==> src/rtl/ctrl_pkg.sv <==
// Shared definitions for the multi-cycle controller: opcode/funct constants,
// ALU function codes, FSM state encoding and the decoded control bundle.
package ctrl_pkg;

   // Primary opcodes (IR[31:26])
   localparam logic [5:0] OP_RTYPE = 6'b000000;
   localparam logic [5:0] OP_ADDI  = 6'b001000;
   localparam logic [5:0] OP_ANDI  = 6'b001100;
   localparam logic [5:0] OP_ORI   = 6'b001101;
   localparam logic [5:0] OP_XORI  = 6'b001110;
   localparam logic [5:0] OP_LW    = 6'b100011;
   localparam logic [5:0] OP_SW    = 6'b101011;
   localparam logic [5:0] OP_BEQ   = 6'b000100;

   // R-type function codes (IR[5:0])
   localparam logic [5:0] FN_AND  = 6'b100100;
   localparam logic [5:0] FN_OR   = 6'b100101;
   localparam logic [5:0] FN_XOR  = 6'b100110;
   localparam logic [5:0] FN_NOR  = 6'b100111;
   localparam logic [5:0] FN_ADD  = 6'b100000;
   localparam logic [5:0] FN_SUB  = 6'b100010;
   localparam logic [5:0] FN_SLT  = 6'b101010;
   localparam logic [5:0] FN_SLLV = 6'b000100;

   // ALU function codes, shared with the ALU
   typedef enum logic [2:0] {
      ALU_AND = 3'd0,
      ALU_OR  = 3'd1,
      ALU_XOR = 3'd2,
      ALU_NOR = 3'd3,
      ALU_ADD = 3'd4,
      ALU_SUB = 3'd5,
      ALU_SLT = 3'd6,
      ALU_SLL = 3'd7
   } alu_op_t;

   // Controller states
   typedef enum logic [2:0] {
      ST_FETCH   = 3'd0,
      ST_LOAD_IR = 3'd1,
      ST_DECODE  = 3'd2,
      ST_EXEC    = 3'd3,
      ST_MEM     = 3'd4,
      ST_WB      = 3'd5,
      ST_HALT    = 3'd6
   } state_t;

   // Decoded control bundle for one instruction
   typedef struct packed {
      alu_op_t alu_op;
      logic    alu_src_b;
      logic    ext_sel;
      logic    mem_to_reg;
      logic    is_lw;
      logic    is_sw;
      logic    is_beq;
      logic    is_wb;
      logic    illegal;
   } ctrl_t;

   // Byte displacement of a branch: sign-extended word offset times four
   function automatic logic [31:0] branch_disp(input logic [15:0] off);
      return {{14{off[15]}}, off, 2'b00};
   endfunction

endpackage

==> src/rtl/inst_decoder.sv <==
// Purely combinational instruction decoder: opcode/funct to control bundle.
// Unsupported encodings yield an all-zero bundle with only the illegal flag set.
module inst_decoder
   import ctrl_pkg::*;
(
   input  logic [5:0] opcode,
   input  logic [5:0] funct,
   output ctrl_t      ctrl
);

   // Translate the opcode (and funct for R-type) into control fields
   always_comb begin
      ctrl = '0;
      case (opcode)
         OP_RTYPE: begin
            ctrl.is_wb = 1'b1;
            case (funct)
               FN_AND:  ctrl.alu_op = ALU_AND;
               FN_OR:   ctrl.alu_op = ALU_OR;
               FN_XOR:  ctrl.alu_op = ALU_XOR;
               FN_NOR:  ctrl.alu_op = ALU_NOR;
               FN_ADD:  ctrl.alu_op = ALU_ADD;
               FN_SUB:  ctrl.alu_op = ALU_SUB;
               FN_SLT:  ctrl.alu_op = ALU_SLT;
               FN_SLLV: ctrl.alu_op = ALU_SLL;
               default: begin
                  ctrl         = '0;
                  ctrl.illegal = 1'b1;
               end
            endcase
         end
         OP_ADDI: begin
            ctrl.alu_op    = ALU_ADD;
            ctrl.alu_src_b = 1'b1;
            ctrl.ext_sel   = 1'b1;
            ctrl.is_wb     = 1'b1;
         end
         OP_ANDI: begin
            ctrl.alu_op    = ALU_AND;
            ctrl.alu_src_b = 1'b1;
            ctrl.is_wb     = 1'b1;
         end
         OP_ORI: begin
            ctrl.alu_op    = ALU_OR;
            ctrl.alu_src_b = 1'b1;
            ctrl.is_wb     = 1'b1;
         end
         OP_XORI: begin
            ctrl.alu_op    = ALU_XOR;
            ctrl.alu_src_b = 1'b1;
            ctrl.is_wb     = 1'b1;
         end
         OP_LW: begin
            ctrl.alu_op     = ALU_ADD;
            ctrl.alu_src_b  = 1'b1;
            ctrl.ext_sel    = 1'b1;
            ctrl.mem_to_reg = 1'b1;
            ctrl.is_lw      = 1'b1;
            ctrl.is_wb      = 1'b1;
         end
         OP_SW: begin
            ctrl.alu_op    = ALU_ADD;
            ctrl.alu_src_b = 1'b1;
            ctrl.ext_sel   = 1'b1;
            ctrl.is_sw     = 1'b1;
         end
         OP_BEQ: begin
            // Compare rs against rt, so operand B stays the register
            ctrl.alu_op  = ALU_SUB;
            ctrl.ext_sel = 1'b1;
            ctrl.is_beq  = 1'b1;
         end
         default: begin
            ctrl.illegal = 1'b1;
         end
      endcase
   end

endmodule

==> src/rtl/multicycle_ctrl.sv <==
// Multi-cycle fetch/decode/control unit. Holds PC and IR, sequences each
// instruction through FETCH..WB and drives the datapath control lines.
module multicycle_ctrl
   import ctrl_pkg::*;
#(
   parameter logic [31:0] PC_RESET = 32'h0000_0000,
   parameter int          ROM_AW   = 6
) (
   input  logic              clk,
   input  logic              Reset,
   input  logic [31:0]       Inst_Data,
   input  logic              ZF,
   output logic [ROM_AW-1:0] Inst_Addr,
   output logic [31:0]       PC,
   output logic [31:0]       IR,
   output logic [4:0]        RS,
   output logic [4:0]        RT,
   output logic [4:0]        W_Addr,
   output logic [15:0]       offset,
   output logic              Ext_Sel,
   output logic              ALU_SrcB,
   output logic [2:0]        ALU_OP,
   output logic              Write_Reg,
   output logic              Mem_Write,
   output logic              Mem_to_Reg,
   output logic              Illegal,
   output logic [2:0]        State
);

   state_t      state_r;
   logic [31:0] pc_r;
   logic [31:0] ir_r;
   ctrl_t       ctl_r;
   ctrl_t       dec_s;
   logic        illegal_r;
   logic        write_reg_r;
   logic        mem_write_r;

   // The decoder looks at the ROM word being latched so that the control
   // bundle can be registered alongside IR and is stable from DECODE on.
   inst_decoder u_dec (
      .opcode (Inst_Data[31:26]),
      .funct  (Inst_Data[5:0]),
      .ctrl   (dec_s)
   );

   // Sequencer: state, PC, IR, held control bundle and one-cycle strobes
   always_ff @(posedge clk) begin
      if (Reset) begin
         state_r     <= ST_FETCH;
         pc_r        <= PC_RESET;
         ir_r        <= 32'h0000_0000;
         ctl_r       <= '0;
         illegal_r   <= 1'b0;
         write_reg_r <= 1'b0;
         mem_write_r <= 1'b0;
      end else begin
         write_reg_r <= 1'b0;
         mem_write_r <= 1'b0;
         case (state_r)
            ST_FETCH: begin
               state_r <= ST_LOAD_IR;
            end
            ST_LOAD_IR: begin
               ir_r    <= Inst_Data;
               pc_r    <= pc_r + 32'd4;
               ctl_r   <= dec_s;
               state_r <= ST_DECODE;
            end
            ST_DECODE: begin
               if (ctl_r.illegal) begin
                  illegal_r <= 1'b1;
                  ctl_r     <= '0;
                  state_r   <= ST_HALT;
               end else begin
                  state_r <= ST_EXEC;
               end
            end
            ST_EXEC: begin
               if (ctl_r.is_beq) begin
                  // Target is relative to the already-incremented PC
                  if (ZF) begin
                     pc_r <= pc_r + branch_disp(ir_r[15:0]);
                  end else begin
                     pc_r <= pc_r;
                  end
                  ctl_r   <= '0;
                  state_r <= ST_FETCH;
               end else if (ctl_r.is_lw || ctl_r.is_sw) begin
                  mem_write_r <= ctl_r.is_sw;
                  state_r     <= ST_MEM;
               end else if (ctl_r.is_wb) begin
                  write_reg_r <= 1'b1;
                  state_r     <= ST_WB;
               end else begin
                  ctl_r   <= '0;
                  state_r <= ST_FETCH;
               end
            end
            ST_MEM: begin
               if (ctl_r.is_lw) begin
                  write_reg_r <= 1'b1;
                  state_r     <= ST_WB;
               end else begin
                  ctl_r   <= '0;
                  state_r <= ST_FETCH;
               end
            end
            ST_WB: begin
               ctl_r   <= '0;
               state_r <= ST_FETCH;
            end
            ST_HALT: begin
               state_r <= ST_HALT;
            end
            default: begin
               ctl_r   <= '0;
               state_r <= ST_FETCH;
            end
         endcase
      end
   end

   assign Inst_Addr  = pc_r[ROM_AW+1:2];
   assign PC         = pc_r;
   assign IR         = ir_r;
   assign RS         = ir_r[25:21];
   assign RT         = ir_r[20:16];
   assign offset     = ir_r[15:0];
   assign W_Addr     = (ir_r[31:26] == OP_RTYPE) ? ir_r[15:11] : ir_r[20:16];
   assign Ext_Sel    = ctl_r.ext_sel;
   assign ALU_SrcB   = ctl_r.alu_src_b;
   assign ALU_OP     = ctl_r.alu_op;
   assign Mem_to_Reg = ctl_r.mem_to_reg;
   assign Illegal    = illegal_r;
   assign State      = state_r;
   // Reset cuts the strobes immediately so an interrupted instruction never writes
   assign Write_Reg  = write_reg_r & ~Reset;
   assign Mem_Write  = mem_write_r & ~Reset;

endmodule

==> config.mk <==
export PLATFORM = asap7
export DESIGN_NAME = multicycle_ctrl
export DESIGN_NICKNAME = d
export VERILOG_FILES = /design/src/rtl/ctrl_pkg.sv /design/src/rtl/inst_decoder.sv /design/src/rtl/multicycle_ctrl.sv
export SDC_FILE = /design/constraint.sdc
export NUM_CORES = 1
export LEC_CHECK = 0
export BUFFER_PORTS_ARGS = -buffer_cell BUFx2_ASAP7_75t_R
export CORE_ASPECT_RATIO = 1.4
export CORE_UTILIZATION = 30
export CORNER = BC
export DETAILED_ROUTE_END_ITERATION = 10
export GPL_TIMING_DRIVEN = 0
export SYNTH_ARGS = -nofsm -noshare
export SYNTH_HDL_FRONTEND = slang
export SYNTH_SLANG_ARGS = --single-unit
==> constraint.sdc <==
# times in ps, capacitances in fF
create_clock -name clk -period 890 [get_ports clk]
set_input_delay 178 -clock clk [delete_from_list [all_inputs] [get_ports clk]]
set_output_delay 178 -clock clk [all_outputs]
set_load 1 [all_outputs]
==> asap7_excerpts/config.mk <==
# Some lines of asap7/config.mk
# The design's config.mk overrides what is set with ?=.
export DONT_USE_CELLS          = *x1p*_ASAP7* *xp*_ASAP7*
export DONT_USE_CELLS          += SDF* ICG*
export IO_PLACER_H             ?= M4
export IO_PLACER_V             ?= M5
export PLACE_DENSITY ?= 0.60
export MIN_ROUTING_LAYER       ?= M2
export MIN_CLK_ROUTING_LAYER   ?= M4
export MAX_ROUTING_LAYER       ?= M7
==> asap7_excerpts/tech.lef <==
# Some lines of asap7/lef/asap7_tech_1x_201209.lef
LAYER M1
  TYPE ROUTING ;
  DIRECTION VERTICAL ;
  PITCH 0.036 ;
  WIDTH 0.018 ;
END M1
LAYER M2
  TYPE ROUTING ;
  DIRECTION HORIZONTAL ;
  WIDTH 0.018 ;
  PITCH 0.045 0.036 ;
END M2
LAYER M3
  TYPE ROUTING ;
  DIRECTION VERTICAL ;
  PITCH 0.036 ;
  WIDTH 0.018 ;
END M3
LAYER M4
  TYPE ROUTING ;
  DIRECTION HORIZONTAL ;
  PITCH 0.048 ;
  WIDTH 0.024 ;
END M4
LAYER M5
  TYPE ROUTING ;
  DIRECTION VERTICAL ;
  PITCH 0.048 ;
  WIDTH 0.024 ;
END M5
LAYER M6
  TYPE ROUTING ;
  DIRECTION HORIZONTAL ;
  PITCH 0.064 ;
  WIDTH 0.032 ;
END M6
LAYER M7
  TYPE ROUTING ;
  DIRECTION VERTICAL ;
  PITCH 0.064 ;
  WIDTH 0.032 ;
  TYPE ROUTING ;
  DIRECTION VERTICAL ;
END M7
# Some lines of asap7/lef/asap7sc7p5t_28_R_1x_220121a.lef
SITE asap7sc7p5t
  CLASS CORE ;
  SIZE 0.054 BY 0.270 ;
END asap7sc7p5t
==> asap7_excerpts/setRC.tcl <==
# Some lines of asap7/setRC.tcl
# kohm/um and fF/um, for estimates until the routed wires are extracted.
set_layer_rc -layer M2 -resistance 4.62311E-02 -capacitance 1.84542E-01
set_layer_rc -layer M3 -resistance 3.63251E-02 -capacitance 1.53955E-01
set_layer_rc -layer M4 -resistance 2.03083E-02 -capacitance 1.89434E-01
set_layer_rc -layer M5 -resistance 1.93005E-02 -capacitance 1.71593E-01
set_layer_rc -layer M6 -resistance 1.18619E-02 -capacitance 1.76146E-01
set_layer_rc -layer M7 -resistance 1.25311E-02 -capacitance 1.47030E-01
set_wire_rc -signal -resistance 3.23151E-02 -capacitance 1.73323E-01
set_wire_rc -clock -resistance 5.13971E-02 -capacitance 1.44549E-01
==> asap7_excerpts/cells.lib <==
/* Excerpt of the cell library that the flow read, with its values unchanged. It holds, for a
   selection of cell families, the type with the most total area after synthesis (run 1). It also
   covers part of the worst setup path after layout (run 1). Delay tables are given for some arcs of
   that path, cut to the rows and columns near its slews and loads. Units and nominal conditions,
   the same in each file, are given once. Other cells, attributes and tables are omitted. */
/* asap7/lib/NLDM/asap7sc7p5t_INVBUF_RVT_FF_nldm_220122.lib.gz */
library (asap7sc7p5t_INVBUF_RVT_FF_nldm_211120) {
  delay_model : table_lookup;
  capacitive_load_unit (1,ff);
  leakage_power_unit : "1pW";
  time_unit : "1ps";
  voltage_unit : "1V";
  nom_temperature : 0;
  nom_voltage : 0.77;
  operating_conditions (PVT_0P77V_0C) {
    process : 1;
    temperature : 0;
    voltage : 0.77;
  }
  lu_table_template (delay_template_7x7_x1) {
    variable_1 : input_net_transition;
    variable_2 : total_output_net_capacitance;
  }
  cell (BUFx2_ASAP7_75t_R) {
    area : 0.0729;
    leakage_power () {
      value : 86.9786;
    }
    pin (Y) {
      direction : output;
      function : "A";
      max_capacitance : 92.16;
      timing () {
        related_pin : "A";
        timing_sense : positive_unate;
        timing_type : combinational;
        cell_rise (delay_template_7x7_x1) {
          index_1 ("5, 10, 20, 40, 80, 160");
          index_2 ("1.44, 2.88, 5.76, 11.52, 23.04");
          values ( \
            "12.833, 15.1458, 19.2469, 27.0069, 42.2618", \
            "14.375, 16.6819, 20.7855, 28.5441, 43.7948", \
            "17.1077, 19.4002, 23.4934, 31.2509, 46.5124", \
            "20.8177, 23.184, 27.2907, 35.1222, 50.3904", \
            "25.6039, 28.1015, 32.3042, 40.0777, 55.4388", \
            "31.6728, 34.398, 38.8072, 46.5747, 61.8341" \
          );
        }
        cell_fall (delay_template_7x7_x1) {
          index_1 ("10, 20");
          index_2 ("1.44, 2.88");
          values ( \
            "15.033, 17.2451", \
            "18.1586, 20.3794" \
          );
        }
      }
    }
    pin (A) {
      direction : input;
      capacitance : 0.577042;
    }
  }
}
/* asap7/lib/NLDM/asap7sc7p5t_OA_RVT_FF_nldm_211120.lib.gz */
library (asap7sc7p5t_OA_RVT_FF_nldm_211120) {
  cell (OA211x2_ASAP7_75t_R) {
    area : 0.11664;
    leakage_power () {
      value : 109.87;
    }
    pin (Y) {
      direction : output;
      function : "(A1 * B * C) + (A2 * B * C)";
      max_capacitance : 92.16;
    }
    pin (A1) {
      direction : input;
      capacitance : 0.541166;
    }
    pin (A2) {
      direction : input;
      capacitance : 0.570419;
    }
    pin (B) {
      direction : input;
      capacitance : 0.437017;
    }
    pin (C) {
      direction : input;
      capacitance : 0.447261;
    }
  }
}
/* asap7/lib/NLDM/asap7sc7p5t_SIMPLE_RVT_FF_nldm_211120.lib.gz */
library (asap7sc7p5t_SIMPLE_RVT_FF_nldm_250407) {
  lu_table_template (delay_template_7x7) {
    variable_1 : input_net_transition;
    variable_2 : total_output_net_capacitance;
  }
  cell (NOR2x1_ASAP7_75t_R) {
    area : 0.08748;
    pin (Y) {
      direction : output;
      function : "(!A * !B)";
      max_capacitance : 46.08;
      timing () {
        related_pin : "B";
        timing_sense : negative_unate;
        timing_type : combinational;
        cell_fall (delay_template_7x7) {
          index_1 ("40, 80");
          index_2 ("0.72, 1.44");
          values ( \
            "11.1162, 14.5169", \
            "14.1667, 18.6409" \
          );
        }
      }
    }
    pin (A) {
      direction : input;
      capacitance : 1.08944;
    }
    pin (B) {
      direction : input;
      capacitance : 1.10419;
    }
  }
}
/* asap7/lib/NLDM/asap7sc7p5t_SEQ_RVT_FF_nldm_220123.lib */
library (asap7sc7p5t_SEQ_RVT_FF_nldm_220123) {
  cell (DFFHQNx1_ASAP7_75t_R) {
    area : 0.2916;
    leakage_power () {
      value : 150.698;
    }
    pin (QN) {
      direction : output;
      function : "IQN";
      max_capacitance : 46.08;
    }
    pin (CLK) {
      direction : input;
      capacitance : 0.52201;
    }
    pin (D) {
      direction : input;
      capacitance : 0.62135;
    }
    ff (IQN,IQNN) {
      clocked_on : "CLK";
      next_state : "!D";
    }
  }
}
=== After elaboration in Yosys (flattened, before gate mapping) ===
Cells that the tools add are included.

* Flip-flop bits (word level): 81
* Bits of input ports: 35
* Output and inout bits: 113
* Logic and storage cells: 100

* Add/subtract/negate cells: 2
* Equal/unequal tests: 26
* Multiplexer cells: 31
* Bitwise gates (word level): 6
* Reductions and logical operators: 20

{| class="wikitable"
|+ Operators with widths
! cell !! number
|-
| 32-bit 2-to-1 mux || 2
|-
| 32-bit case mux with 2 select lines || 1
|-
| 11-bit 2-to-1 mux || 5
|-
| 11-bit case mux with 5 select lines || 1
|-
| 6-bit equality test, second input constant || 9
|-
| 32-bit by 3-bit adder with 32-bit output, second input constant || 1
|-
| 32-bit adder || 1
|-
| 6-bit by 4-bit equality test with 1-bit output, second input constant || 4
|-
| 3-bit case mux with 7 select lines || 1
|-
| 3-bit case mux with 6 select lines || 1
|-
| 3-bit 2-to-1 mux || 5
|-
| 3-bit case mux with 5 select lines || 1
|-
| 1-bit case mux with 2 select lines || 7
|-
| 6-bit by 3-bit equality test with 1-bit output, second input constant || 2
|-
| 6-bit logical NOT || 2
|-
| 4-bit AND reduction || 3
|-
| 2-bit != test, second input constant || 4
|-
| 4-bit OR reduction || 2
|-
| 8-bit OR reduction || 1
|-
| 7-bit OR reduction || 1
|-
| 3-bit by 2-bit equality test with 1-bit output, second input constant || 2
|-
| 3-bit equality test, second input constant || 2
|-
| 3-bit != test, second input constant || 2
|-
| 3-bit AND reduction || 2
|-
| 16 further kinds || 23
|}

=== Longest topological paths before layout ===
Gate-level depths: netlist (run 1).

* Depth after elaboration: 5
* Gate-level depth with buffers: 14
* Mapped depth without buffers: 12

=== Modules after synthesis ===
Synthesis (run 1) repeated with hierarchy kept, for this count alone.

* Cell total of the unflattened synthesis: 804
* Area, all modules: 94.143 sq um

{| class="wikitable"
|+ By module, submodules not included
! module !! times used !! cells an instance !! area an instance (sq um)
|-
| multicycle_ctrl || 1 || 747 || 88.413
|-
| inst_decoder || 1 || 57 || 5.730
|}

=== Worst setup path after synthesis (run 1) ===
Ideal clock, no wire load.

* Path kind: input to output
* Start: input port Reset
* End: output port Mem_Write
* Arrival time: 243.7 ps
* Data required time: 712.0 ps
* Slack: 468.3 ps
* Cell stages on the path: 3
* Buffers on the path: 2
* Cells stage by stage: BUFx2 > BUFx2 > NOR2x1

* Word-level cells in the longest chain between the ends: 2

{| class="wikitable"
|+ Ends and longest elaborated chain
! what !! line !! source
|-
| start: declaration || multicycle_ctrl.sv:10 || <nowiki>input logic Reset,</nowiki>
|-
| 1-bit NOT || multicycle_ctrl.sv:139 || <nowiki>assign Mem_Write = mem_write_r & ~Reset;</nowiki>
|-
| 1-bit AND || multicycle_ctrl.sv:139 ||
|-
| end: declaration || multicycle_ctrl.sv:24 || <nowiki>output logic Mem_Write,</nowiki>
|}

Every way passes these cells.

=== Final worst setup path (run 1) ===
* Start: input port Reset
* End: output port Write_Reg

* Word-level cells in the longest chain between the ends: 2

{| class="wikitable"
|+ Ends and longest elaborated chain
! what !! line !! source
|-
| 1-bit NOT || multicycle_ctrl.sv:138 || <nowiki>assign Write_Reg = write_reg_r & ~Reset;</nowiki>
|-
| 1-bit AND || multicycle_ctrl.sv:138 ||
|-
| end: declaration || multicycle_ctrl.sv:23 || <nowiki>output logic Write_Reg,</nowiki>
|}

Every way passes these cells.

=== The excerpt's cells in the synthesized netlist (run 1) ===
{| class="wikitable"
|+ Cells by type
! cell type !! number !! area of all instances (sq um)
|-
| DFFHQNx1 || 79 || 23.036
|-
| BUFx2 || 91 || 6.634
|-
| OA211x2 || 56 || 6.532
|-
| NOR2x1 || 34 || 2.974
|-
| types not in the excerpt (44) || 588 || 58.276
|-
| total || 848 || 97.453
|}

=== Slew, load and delay along the final worst setup path (run 1) ===
With extracted wires. A load is pins plus wire; the timer also models wire resistance, so a delay can differ from the table's value at that load.

* Path kind: input to output
* Arrival at the input port: 178.0 ps

{| class="wikitable"
|+ Arcs
! cell type !! pins !! edges !! wire delay to the input (ps) !! input slew (ps) !! fanout !! load (fF) !! cell delay (ps)
|-
| BUFx2 || A->Y || rise->rise || 0.1 || 0.2 || 2 || 1.35 || 11.2
|-
| BUFx2 || A->Y || rise->rise || 0.1 || 7.2 || 10 || 13.88 || 27.9
|-
| BUFx2 || A->Y || rise->rise || 2.8 || 48.9 || 10 || 13.07 || 37.5
|-
| NOR2x1 || B->Y || rise->fall || 1.8 || 44.6 || 1 || 0.61 || 10.9
|-
| BUFx2 || A->Y || fall->fall || 0.0 || 12.3 || 1 || 1.27 || 15.5
|}

* Arrival time: 285.8 ps
* Data required time: 712.0 ps
* Slack: 426.2 ps

==> results of run 1 <==
cell usage in the layout, fill, tap and decap left out, types with 6 or more instances in the layout:
cell,count
AND2x2,37
AND3x1,37
AND4x1,34
AND5x1,7
AO21x1,62
AO31x2,10
AO32x1,9
AOI211x1,12
AOI21x1,18
BUFx2,235
BUFx4,9
DFFHQNx1,79
INVx1,103
MAJx2,6
NAND2x1,57
NOR2x1,34
OA211x2,56
OA21x2,31
OA31x2,9
OAI21x1,23
OR2x2,9
OR3x1,25
OR4x1,23
OR5x1,7
XNOR2x2,14
stage by stage:
step,total power [W],hold WS (ps),std cells
after global routing,0.000417,39.7,1164
after detailed placement,0.000311,37.4,1149
after floorplan,0.000269,35.4,849
after CTS,0.000406,37.6,1164
final,0.000404,37.3,1164
after global placement,0.000311,36.5,1149
layout make-up:
class	instances	area [µm²]	area share, %
Inverter	104	4.56	3.98
Clock inverter	5	0.685	0.598
Tie cell	2	0.0875	0.0763
Timing Repair Buffer	144	10.5	9.16
Multi-Input combinational cell	565	62.2	54.3
Tap cell	156	4.55	3.97
Clock buffer	10	1.36	1.18
Sequential cell	79	23.0	20.1
Buffer	99	7.63	6.65
sequential cells by signal, summed over array words and instances, names as in the netlist:
register     flops
Mem_to_Reg       1
ctl_r            5
mem_write_r      1
IR              32
ALU_OP           3
Illegal          1
PC              30
State            3
ALU_SrcB         1
write_reg_r      1
Ext_Sel          1
cell families (layout without fill, tap and decap cells):
kind of cell / Yosys count / after routing / share of synthesized area (%)
buffers and inverters: 203 / 362 / 12.5
DFF: 79 / 79 / 23.6
other: 1 / 2 / 0.0449
AOI/OAI and AO/OA: 256 / 256 / 32.2
and+or+nand+nor: 284 / 284 / 27.6
xor gates and xnor gates: 18 / 18 / 2.96
adders and majority gates: 7 / 7 / 1.02
how the worst max path moves through the flow:
stage	start	to	slack, ps	cells after the start
after global routing	Reset	Mem_Write	422	5
after floorplan	Reset	Mem_Write	468	3
after global placement	Reset	Write_Reg	426	5
final	Reset	Write_Reg	426	5
after CTS	Reset	Write_Reg	426	5
after detailed placement	Reset	Write_Reg	426	5
report_power, final:
part / switching [W] / internal (W) / leakage (nW)
clock: 0.0000557 / 0.0000434 / 1.50
combinational: 0.0000739 / 0.0000705 / 61.4
sequential: 0.0000111 / 0.000150 / 12.9
critical path, cell delays in order:
cell    delay, ps
BUFx2          11
BUFx2          28
BUFx2          38
NOR2x1         11
BUFx2          15
metal layers:
| layer | track usage [%] | up-vias | share of wire, % |
|---|---|---|---|
| M1 | - | 3292 | - |
| M2 | 16.1 | 4628 | 35 |
| M7 | 0 | - | 0 |
| M6 | 0 | 0 | 0 |
| M4 | 2.53 | 107 | 7.7 |
| M5 | 1.97 | 0 | 3.1 |
| M3 | 20.1 | 500 | 54 |
==> results.toml, run 1 <==
[route]
drc_errors = 0
wl_mm = 2.89
drtIter0Drc = 142
wl_per_cell_um = 2.48
ant_nets = 0
dr_wl_m4_um = 223
detail_route.vias_per_cell = 7.33
wl_m3_mm = 1.58
num_vias = 8527
wl_m2_mm = 1.00
dr.pass1.iters = 4

[synthesis]
synth_area_leaders = "DFFHQNx1 (24%), BUFx2 (6.8%), OA211x2 (6.7%), AO21x1 (5.6%), NAND2x1 (5.1%)"
synthesis.area_um2 = 97.5
syn_inst = 848
yosysSeqAreaShare_pct = 23.6
synth-seq-cells = 79
ys_top_cells_by_count = "INVx1 (103), BUFx2 (91), DFFHQNx1 (79)"
synth_largest_area_cell = "DFFHQNx1"
ys_warn_count = 1
ys.flop_type = "DFFHQNx1"
synth_cell_type_count = 48
async_flop_share_pct = 0
synthMostInstantiatedCell = "INVx1"
yosys.area.top_type_share_pct = 23.6
syn_area_per_cell_um2 = 0.115

[placed_design]
place_congestion = 0.599
numPortBuffers = 144
placed_cell_area_um2 = 113
post-dp-hpwl_mm = 2.32
place_ws_ps = 426

[timing]
setup_ws_ps = 426
timing.final.crit_share_pct = 52.1
skew_ps = 4.41
slew_violations = 0
rsz0062_at_grt = "false"
fin_setup_tns_ps = 0
worst_slew_pin_slew_ps = 64.4
setup_viol = 0
period_needed_ps = 464
finalHoldViolCount = 0
fmax_mhz = 2160
slew_headroom_pct = 79.9

[floorplan]
ios = 148
chipHeight_um = 23.3
die_area_um2 = 402
core_um2 = 320
die_w_um = 17.2
num_rows = 78
start_util_pct = 30.5

[cts]
cts_resized = 0
cts.sinks = 79
insertion_delay_ps = 51
clk_path_buf_depth = 2
holdBufCountCts = 0
cts_tree = "built"
cts_setup_buffers = 0
clk_pin_slew_worst_paths_ps = 21
htree_num_levels = 3
cts-root-buf = "BUFx4"
cts_made_buffers = 9

[cells_and_area]
areaGrowthSynthToFinish_pct = 17.6
nNetsFinal = 1040
stdcell_area_um2 = 115
fill_cells = 1646
antenna_cells = 0
final_util_pct = 35.9
drive_gt1_share_pct = 45.0

[grt]
grt_max_degree = 15
grt_pass1_vias = 7869
grt_first_pass_wirelength_mm = 4.28
grt_overflow_total = 0
grt_use_total_pct = 8.51

[critical_path]
r2r_start = "State[2]"
critPathCaptureType = "output port"
r2r_cells = 13
required_ps = 712
cp-start-kind = "primary input"
r2r_slack_ps = 520
worstReg2RegEnd = "PC[30]"
cp_data_arrival_time_ps = 286
critPathMaxFanout = 10
critical_path_class = "in2out"

[hold_path]
worstHoldEndpoint = "Illegal"
hold_class = "reg2reg"
holdPathStages = 1
worstHoldStart = "Illegal"

[pwr]
power_density_nw_per_um2 = 3530
ir_drop_v = 0.000890
p_leak_nw = 75.8

[run]
drv_cap = 0

[status]
status = "complete, no violations"
No activity file was read; power rests on OpenSTA's default activity.
==> run 2, diff against run 1 <==
--- a/config.mk
+++ b/config.mk
@@ -5,6 +5,7 @@
 export SDC_FILE = /design/constraint.sdc
 export NUM_CORES = 1
 export LEC_CHECK = 0
+export ABC_AREA = 1
 export BUFFER_PORTS_ARGS = -buffer_cell BUFx2_ASAP7_75t_R
 export CORE_ASPECT_RATIO = 1.4
 export CORE_UTILIZATION = 30
==> constraint.sdc (replaced) <==
# times in ps, capacitances in fF
create_clock -name clk -period 410 [get_ports clk]
set_input_delay 82 -clock clk [delete_from_list [all_inputs] [get_ports clk]]
set_output_delay 82 -clock clk [all_outputs]
set_load 1 [all_outputs]
==> run 2 against run 1 <==
  * Area after synthesis grew 0.82%
  * Flip-flop and latch count is the same
  * Critical endpoint is now W_Addr[4]
  * First-iteration DRC count shrank 49%
  * Sequential power grew 130%
  * Sequential share of layout area shrank 0.32 points
==> results.toml, run 2 <==
[status]
status = "complete, no violations"

[cells_and_area]
drive_gt1_share_pct = 42.4
nNetsFinal = 1069
stdcell_count = 1196
antenna_cells = 0
areaGrowthSynthToFinish_pct = 18.5
final_cell_mix = "BUFx2 (205), INVx1 (160), OA21x2 (111)"
multi_input_area_um2 = 62.1
fill_cells = 1630
largest_reg_flops = 32
stdcell_area_um2 = 116
seqCellArea_um2 = 23.0
final_common_cell = "BUFx2"

[cts]
cts_resized = 0
clk_path_buf_depth = 2
cts_tree = "built"
insertion_delay_ps = 46
cts_made_buffers = 9
holdBufCountCts = 0
htree_num_levels = 3
cts-root-buf = "BUFx8"
cts.sinks = 79
clk_pin_slew_worst_paths_ps = 14
cts_setup_buffers = 0

[critical_path]
critPathCaptureType = "output port"
critical_path_class = "reg2out"
required_ps = 328
r2r_cells = 13
critPathMaxFanout = 10
cp_data_arrival_time_ps = 204
cp-start-kind = "register"

[synthesis]
synthMostInstantiatedCell = "INVx1"
yosys.area.top_type_share_pct = 23.4
syn_inst = 876
synthesis.area_um2 = 98.3
synth_cell_type_count = 36
ys_warn_count = 1
yosysSeqAreaShare_pct = 23.4
ys.flop_type = "DFFHQNx1"
ys_top_cells_by_count = "INVx1 (160), OA21x2 (111), DFFHQNx1 (79)"
synth_area_leaders = "DFFHQNx1 (23%), OA21x2 (12%), OAI21x1 (8.2%), AOI21x1 (7.8%), INVx1 (7.1%)"
synth_largest_area_cell = "DFFHQNx1"
async_flop_share_pct = 0
synth-seq-cells = 79
syn_area_per_cell_um2 = 0.112

[placed_design]
place_congestion = 0.574
place_ws_ps = 126
placed_cells = 1180
post-dp-hpwl_mm = 2.15
placed_cell_area_um2 = 113
numPortBuffers = 145

[pwr]
p_int_w = 0.000724
power_frac_comb_pct = 37.5
p_clk_share_pct = 28.1
ir_drop_v = 0.00330
p_seq_share_pct = 34.4
p_leak_nw = 75.6
power_density_nw_per_um2 = 9330
sw_frac_of_total_pct = 33.4
power_switching_w = 0.000363

[timing]
fin_setup_tns_ps = 0
rsz0062_at_grt = "false"
fmax_mhz = 3500
slew_headroom_pct = 81.4
timing.final.crit_share_pct = 69.7
setup_viol = 0
finalHoldViolCount = 0
slew_violations = 0
skew_ps = 4.95
worst_slew_pin_slew_ps = 59.7
setup_ws_ps = 124
period_needed_ps = 286

[run]
drv_cap = 0

[grt]
grt_use_total_pct = 7.60
grt_pass1_vias = 7258
grt_first_pass_wirelength_mm = 3.83
grt_max_degree = 14
grt_overflow_total = 0

[floorplan]
start_util_pct = 30.2
num_rows = 79
die_w_um = 17.3
core_um2 = 325
chipHeight_um = 23.4
ios = 148
die_area_um2 = 405

[route]
drc_errors = 0
detail_route.vias_per_cell = 6.20
wl_per_cell_um = 2.08
wl_mm = 2.49
drtIter0Drc = 73
dr.pass1.iters = 3
num_vias = 7418
ant_nets = 0

[hold_path]
holdPathStages = 2
hold_class = "reg2reg"
-- run 2: routing by layer --
layer | wire length (µm) | vias up | track usage (%) | share of wire, %
M5 | 96 | 0 | 2.51 | 3.9
M4 | 169 | 99 | 2.58 | 6.8
M2 | 865 | 3951 | 14.1 | 35
M1 | - | 3052 | - | -
M6 | 0 | 0 | 0 | 0
M7 | 0 | - | 0 | 0
M3 | 1360 | 316 | 17.5 | 55
-- run 2: power groups by stage --
stage | Clock [W] | Combinational, W | Sequential, W
3_5_place_dp | 0 | 0.000411 | 0.000383
6_report | 0.000305 | 0.000408 | 0.000373
5_1_grt | 0.000319 | 0.000429 | 0.000376
3_3_place_gp | 0 | 0.000411 | 0.000383
2_1_floorplan | 0 | 0.000310 | 0.000379
4_1_cts | 0.000310 | 0.000413 | 0.000374
-- run 2: stage by stage --
stage / power [W] / util, % / hold WS (ps)
3_5_place_dp: 0.000794 / 34.9 / 45.6
4_1_cts: 0.00110 / 35.8 / 46.1
6_report: 0.00109 / 35.8 / 46.0
3_3_place_gp: 0.000793 / 34.9 / 45.4
2_1_floorplan: 0.000689 / - / 43.9
5_1_grt: 0.00112 / 35.8 / 46.5
-- run 2: path summary, 6_finish.rpt --
kind            start         to  slack (ps)
max            IR[29]  W_Addr[4]         124
max reg2reg  State[2]     PC[18]         129
min reg2reg  ALU_SrcB   ALU_SrcB          46
min          ALU_SrcB   ALU_SrcB          46
-- run 2: layout make-up --
class / instances / area share (%)
Sequential cell: 79 / 19.8
Inverter: 165 / 6.35
Clock buffer: 14 / 2.39
Clock inverter: 2 / 0.150
Tap cell: 158 / 3.96
Buffer: 68 / 4.92
Tie cell: 2 / 0.0751
Multi-Input combinational cell: 563 / 53.3
Timing Repair Buffer: 145 / 9.08
-- run 2: cells by family (layout without fill, tap and decap cells) --
logic type                 after synthesis  count (layout)  share of synthesized area, %
DFF                                     79              79                          23.4
xor gates and xnor gates                41              41                          6.75
AOI/OAI and AO/OA                      295             295                          32.1
adders and majority gates                1               1                         0.208
and+or+nand+nor                        226             226                          24.1
other                                    1               2                        0.0445
buffers and inverters                  233             394                          13.4
-- run 2: worst max-delay path, cell delays in order, from the launching register on --
cell and delay (ps):
DFFHQNx1 43, AND4x1 25, AND3x1 21, BUFx2 27, NOR2x1 11, AO21x1 16
BUFx2 14
==> run 3, diff against run 2 <==
==> constraint.sdc (replaced) <==
# times in ps, capacitances in fF
create_clock -name clk -period 265 [get_ports clk]
set_input_delay 53 -clock clk [delete_from_list [all_inputs] [get_ports clk]]
set_output_delay 53 -clock clk [all_outputs]
set_load 1 [all_outputs]
==> run 3 against run 2 <==
  * Final area grew 6.4%
  * Die area did not move
  * Final cell count up 4.3%
  * Core utilization increased by 2.3 points
  * Highest routed layer is now M7
  * Via count increased by 4.3%
  * Clock power increased by 55%
  * Sequential power rose by 55%
  * Critical endpoint is now PC[18]
  * Global-route usage rose by 0.19 points
  * Worst setup slack got worse by 120 ps
==> results.toml, run 3 (synthesized netlist as in run 2, its figures left out) <==
[floorplan]
die_area_um2 = 405
core_um2 = 325
chipHeight_um = 23.4
ios = 148
die_w_um = 17.3
num_rows = 79
start_util_pct = 30.2

[cells_and_area]
largest_reg_flops = 32
final_util_pct = 38.1
drive_gt1_share_pct = 48.5
antenna_cells = 0
seqCellArea_um2 = 23.0
nNetsFinal = 1121
stdcell_count = 1248
final_common_cell = "BUFx2"
fill_cells = 1634
final_cell_mix = "BUFx2 (203), INVx1 (152), OA21x2 (111)"
multi_input_area_um2 = 64.4
areaGrowthSynthToFinish_pct = 26.0

[timing]
fin_setup_tns_ps = 0
period_needed_ps = 264
timing.final.crit_share_pct = 99.6
slew_violations = 0
worst_slew_pin_slew_ps = 58.3
slew_headroom_pct = 81.8
rsz0062_at_grt = "true"
fmax_mhz = 3790
setup_viol = 0
setup_ws_ps = 1.00
skew_ps = 4.83
finalHoldViolCount = 0

[pwr]
power_switching_w = 0.000582
power_frac_comb_pct = 39.1
ir_drop_v = 0.00512
p_clk_share_pct = 27.4
p_seq_share_pct = 33.5
p_int_w = 0.00114
sw_frac_of_total_pct = 33.8
power_density_nw_per_um2 = 13900
p_leak_nw = 84.8
power_w = 0.00172

[run]
drv_cap = 0

[critical_path]
cp_data_arrival_time_ps = 301
critical_path_class = "reg2reg"
critPathMaxFanout = 5
critPathCaptureType = "register"
cp-start-kind = "register"
required_ps = 302

[route]
ant_nets = 0
dr_wl_m4_um = 171
drc_errors = 0
num_vias = 7738
wl_mm = 2.59
wl_m2_um = 875
detail_route.vias_per_cell = 6.20
drtIter0Drc = 70
wl_m3_mm = 1.45
dr.pass1.iters = 4
wl_per_cell_um = 2.08

[cts]
htree_num_levels = 3
cts_made_buffers = 9
insertion_delay_ps = 46
cts.sinks = 79
clk_pin_slew_worst_paths_ps = 13
clk_path_buf_depth = 2
cts_tree = "built"
cts-root-buf = "BUFx8"

[placed_design]
post-dp-hpwl_mm = 2.15
numPortBuffers = 145
placed_cells = 1180
place_ws_ps = -18.7
place_congestion = 0.574

[hold_path]
hold_class = "in2reg"

[grt]
grt_use_total_pct = 7.79
grt_pass1_vias = 7469
grt_overflow_total = 0
grt_max_degree = 14
grt_first_pass_wirelength_mm = 3.93

[status]
status = "complete, no violations"
run 3: what timing repair did:
item | 4_1_cts | 5_1_grt
hold buffers | 0 | 0
gates cloned | 2 | 1
pin swaps | 41 | 47
resized for setup | 30 | 19
setup endpoints to repair | 21 | 25
setup buffers | 23 | 26
run 3: cell type report:
class	count	share of cell area, %
Clock buffer	14	2.25
Inverter	165	6.06
Tap cell	158	3.72
Clock inverter	2	0.141
Timing Repair Buffer	197	12.4
Multi-Input combinational cell	563	52.0
Sequential cell	79	18.6
Buffer	68	4.72
Tie cell	2	0.0706
run 3: through the flow:
stage	hold WS, ps	area [µm²]
final	22.2	124
after CTS	20.8	121
after floorplan	43.9	98.3
after global placement	45.4	113
after detailed placement	45.6	113
after global routing	19.3	124
run 3: worst paths after layout:
path / startpoint / end / slack (ps) / cells after the start
max: State[2] / PC[18] / 1 / 13
min: Inst_Data[19] / IR[19] / 22 / 2
max reg2reg: State[2] / PC[18] / 1 / 13
min reg2reg: ALU_SrcB / ALU_SrcB / 46 / 2
run 3: worst max-delay path, stage by stage (launching register included):
cell	delay (ps)
DFFHQNx1	38
BUFx6f	17
INVx6	6
NOR3x2	16
NAND2x2	21
BUFx6f	19
XOR2x2	30
NOR2x2	13
NAND2x2	15
NOR2x1	10
NAND2x1	16
NAND2x1	10
XOR2x2	25
OA21x2	15
run 3: per-layer routing:
metal,track usage [%],share of wire (%)
M2,14.3,34
M3,18.1,56
M4,2.58,6.6
M5,2.51,3.7
M6,0,0
M7,0,0.039
run 3: power groups by stage:
stage               sequential, W  combinational, W  clock (W)
finish                   0.000578          0.000675   0.000472
global route             0.000581          0.000708   0.000493
CTS                      0.000578          0.000663   0.000479
detailed placement       0.000592          0.000636          0
global placement         0.000592          0.000635          0
floorplan                0.000587          0.000480          0
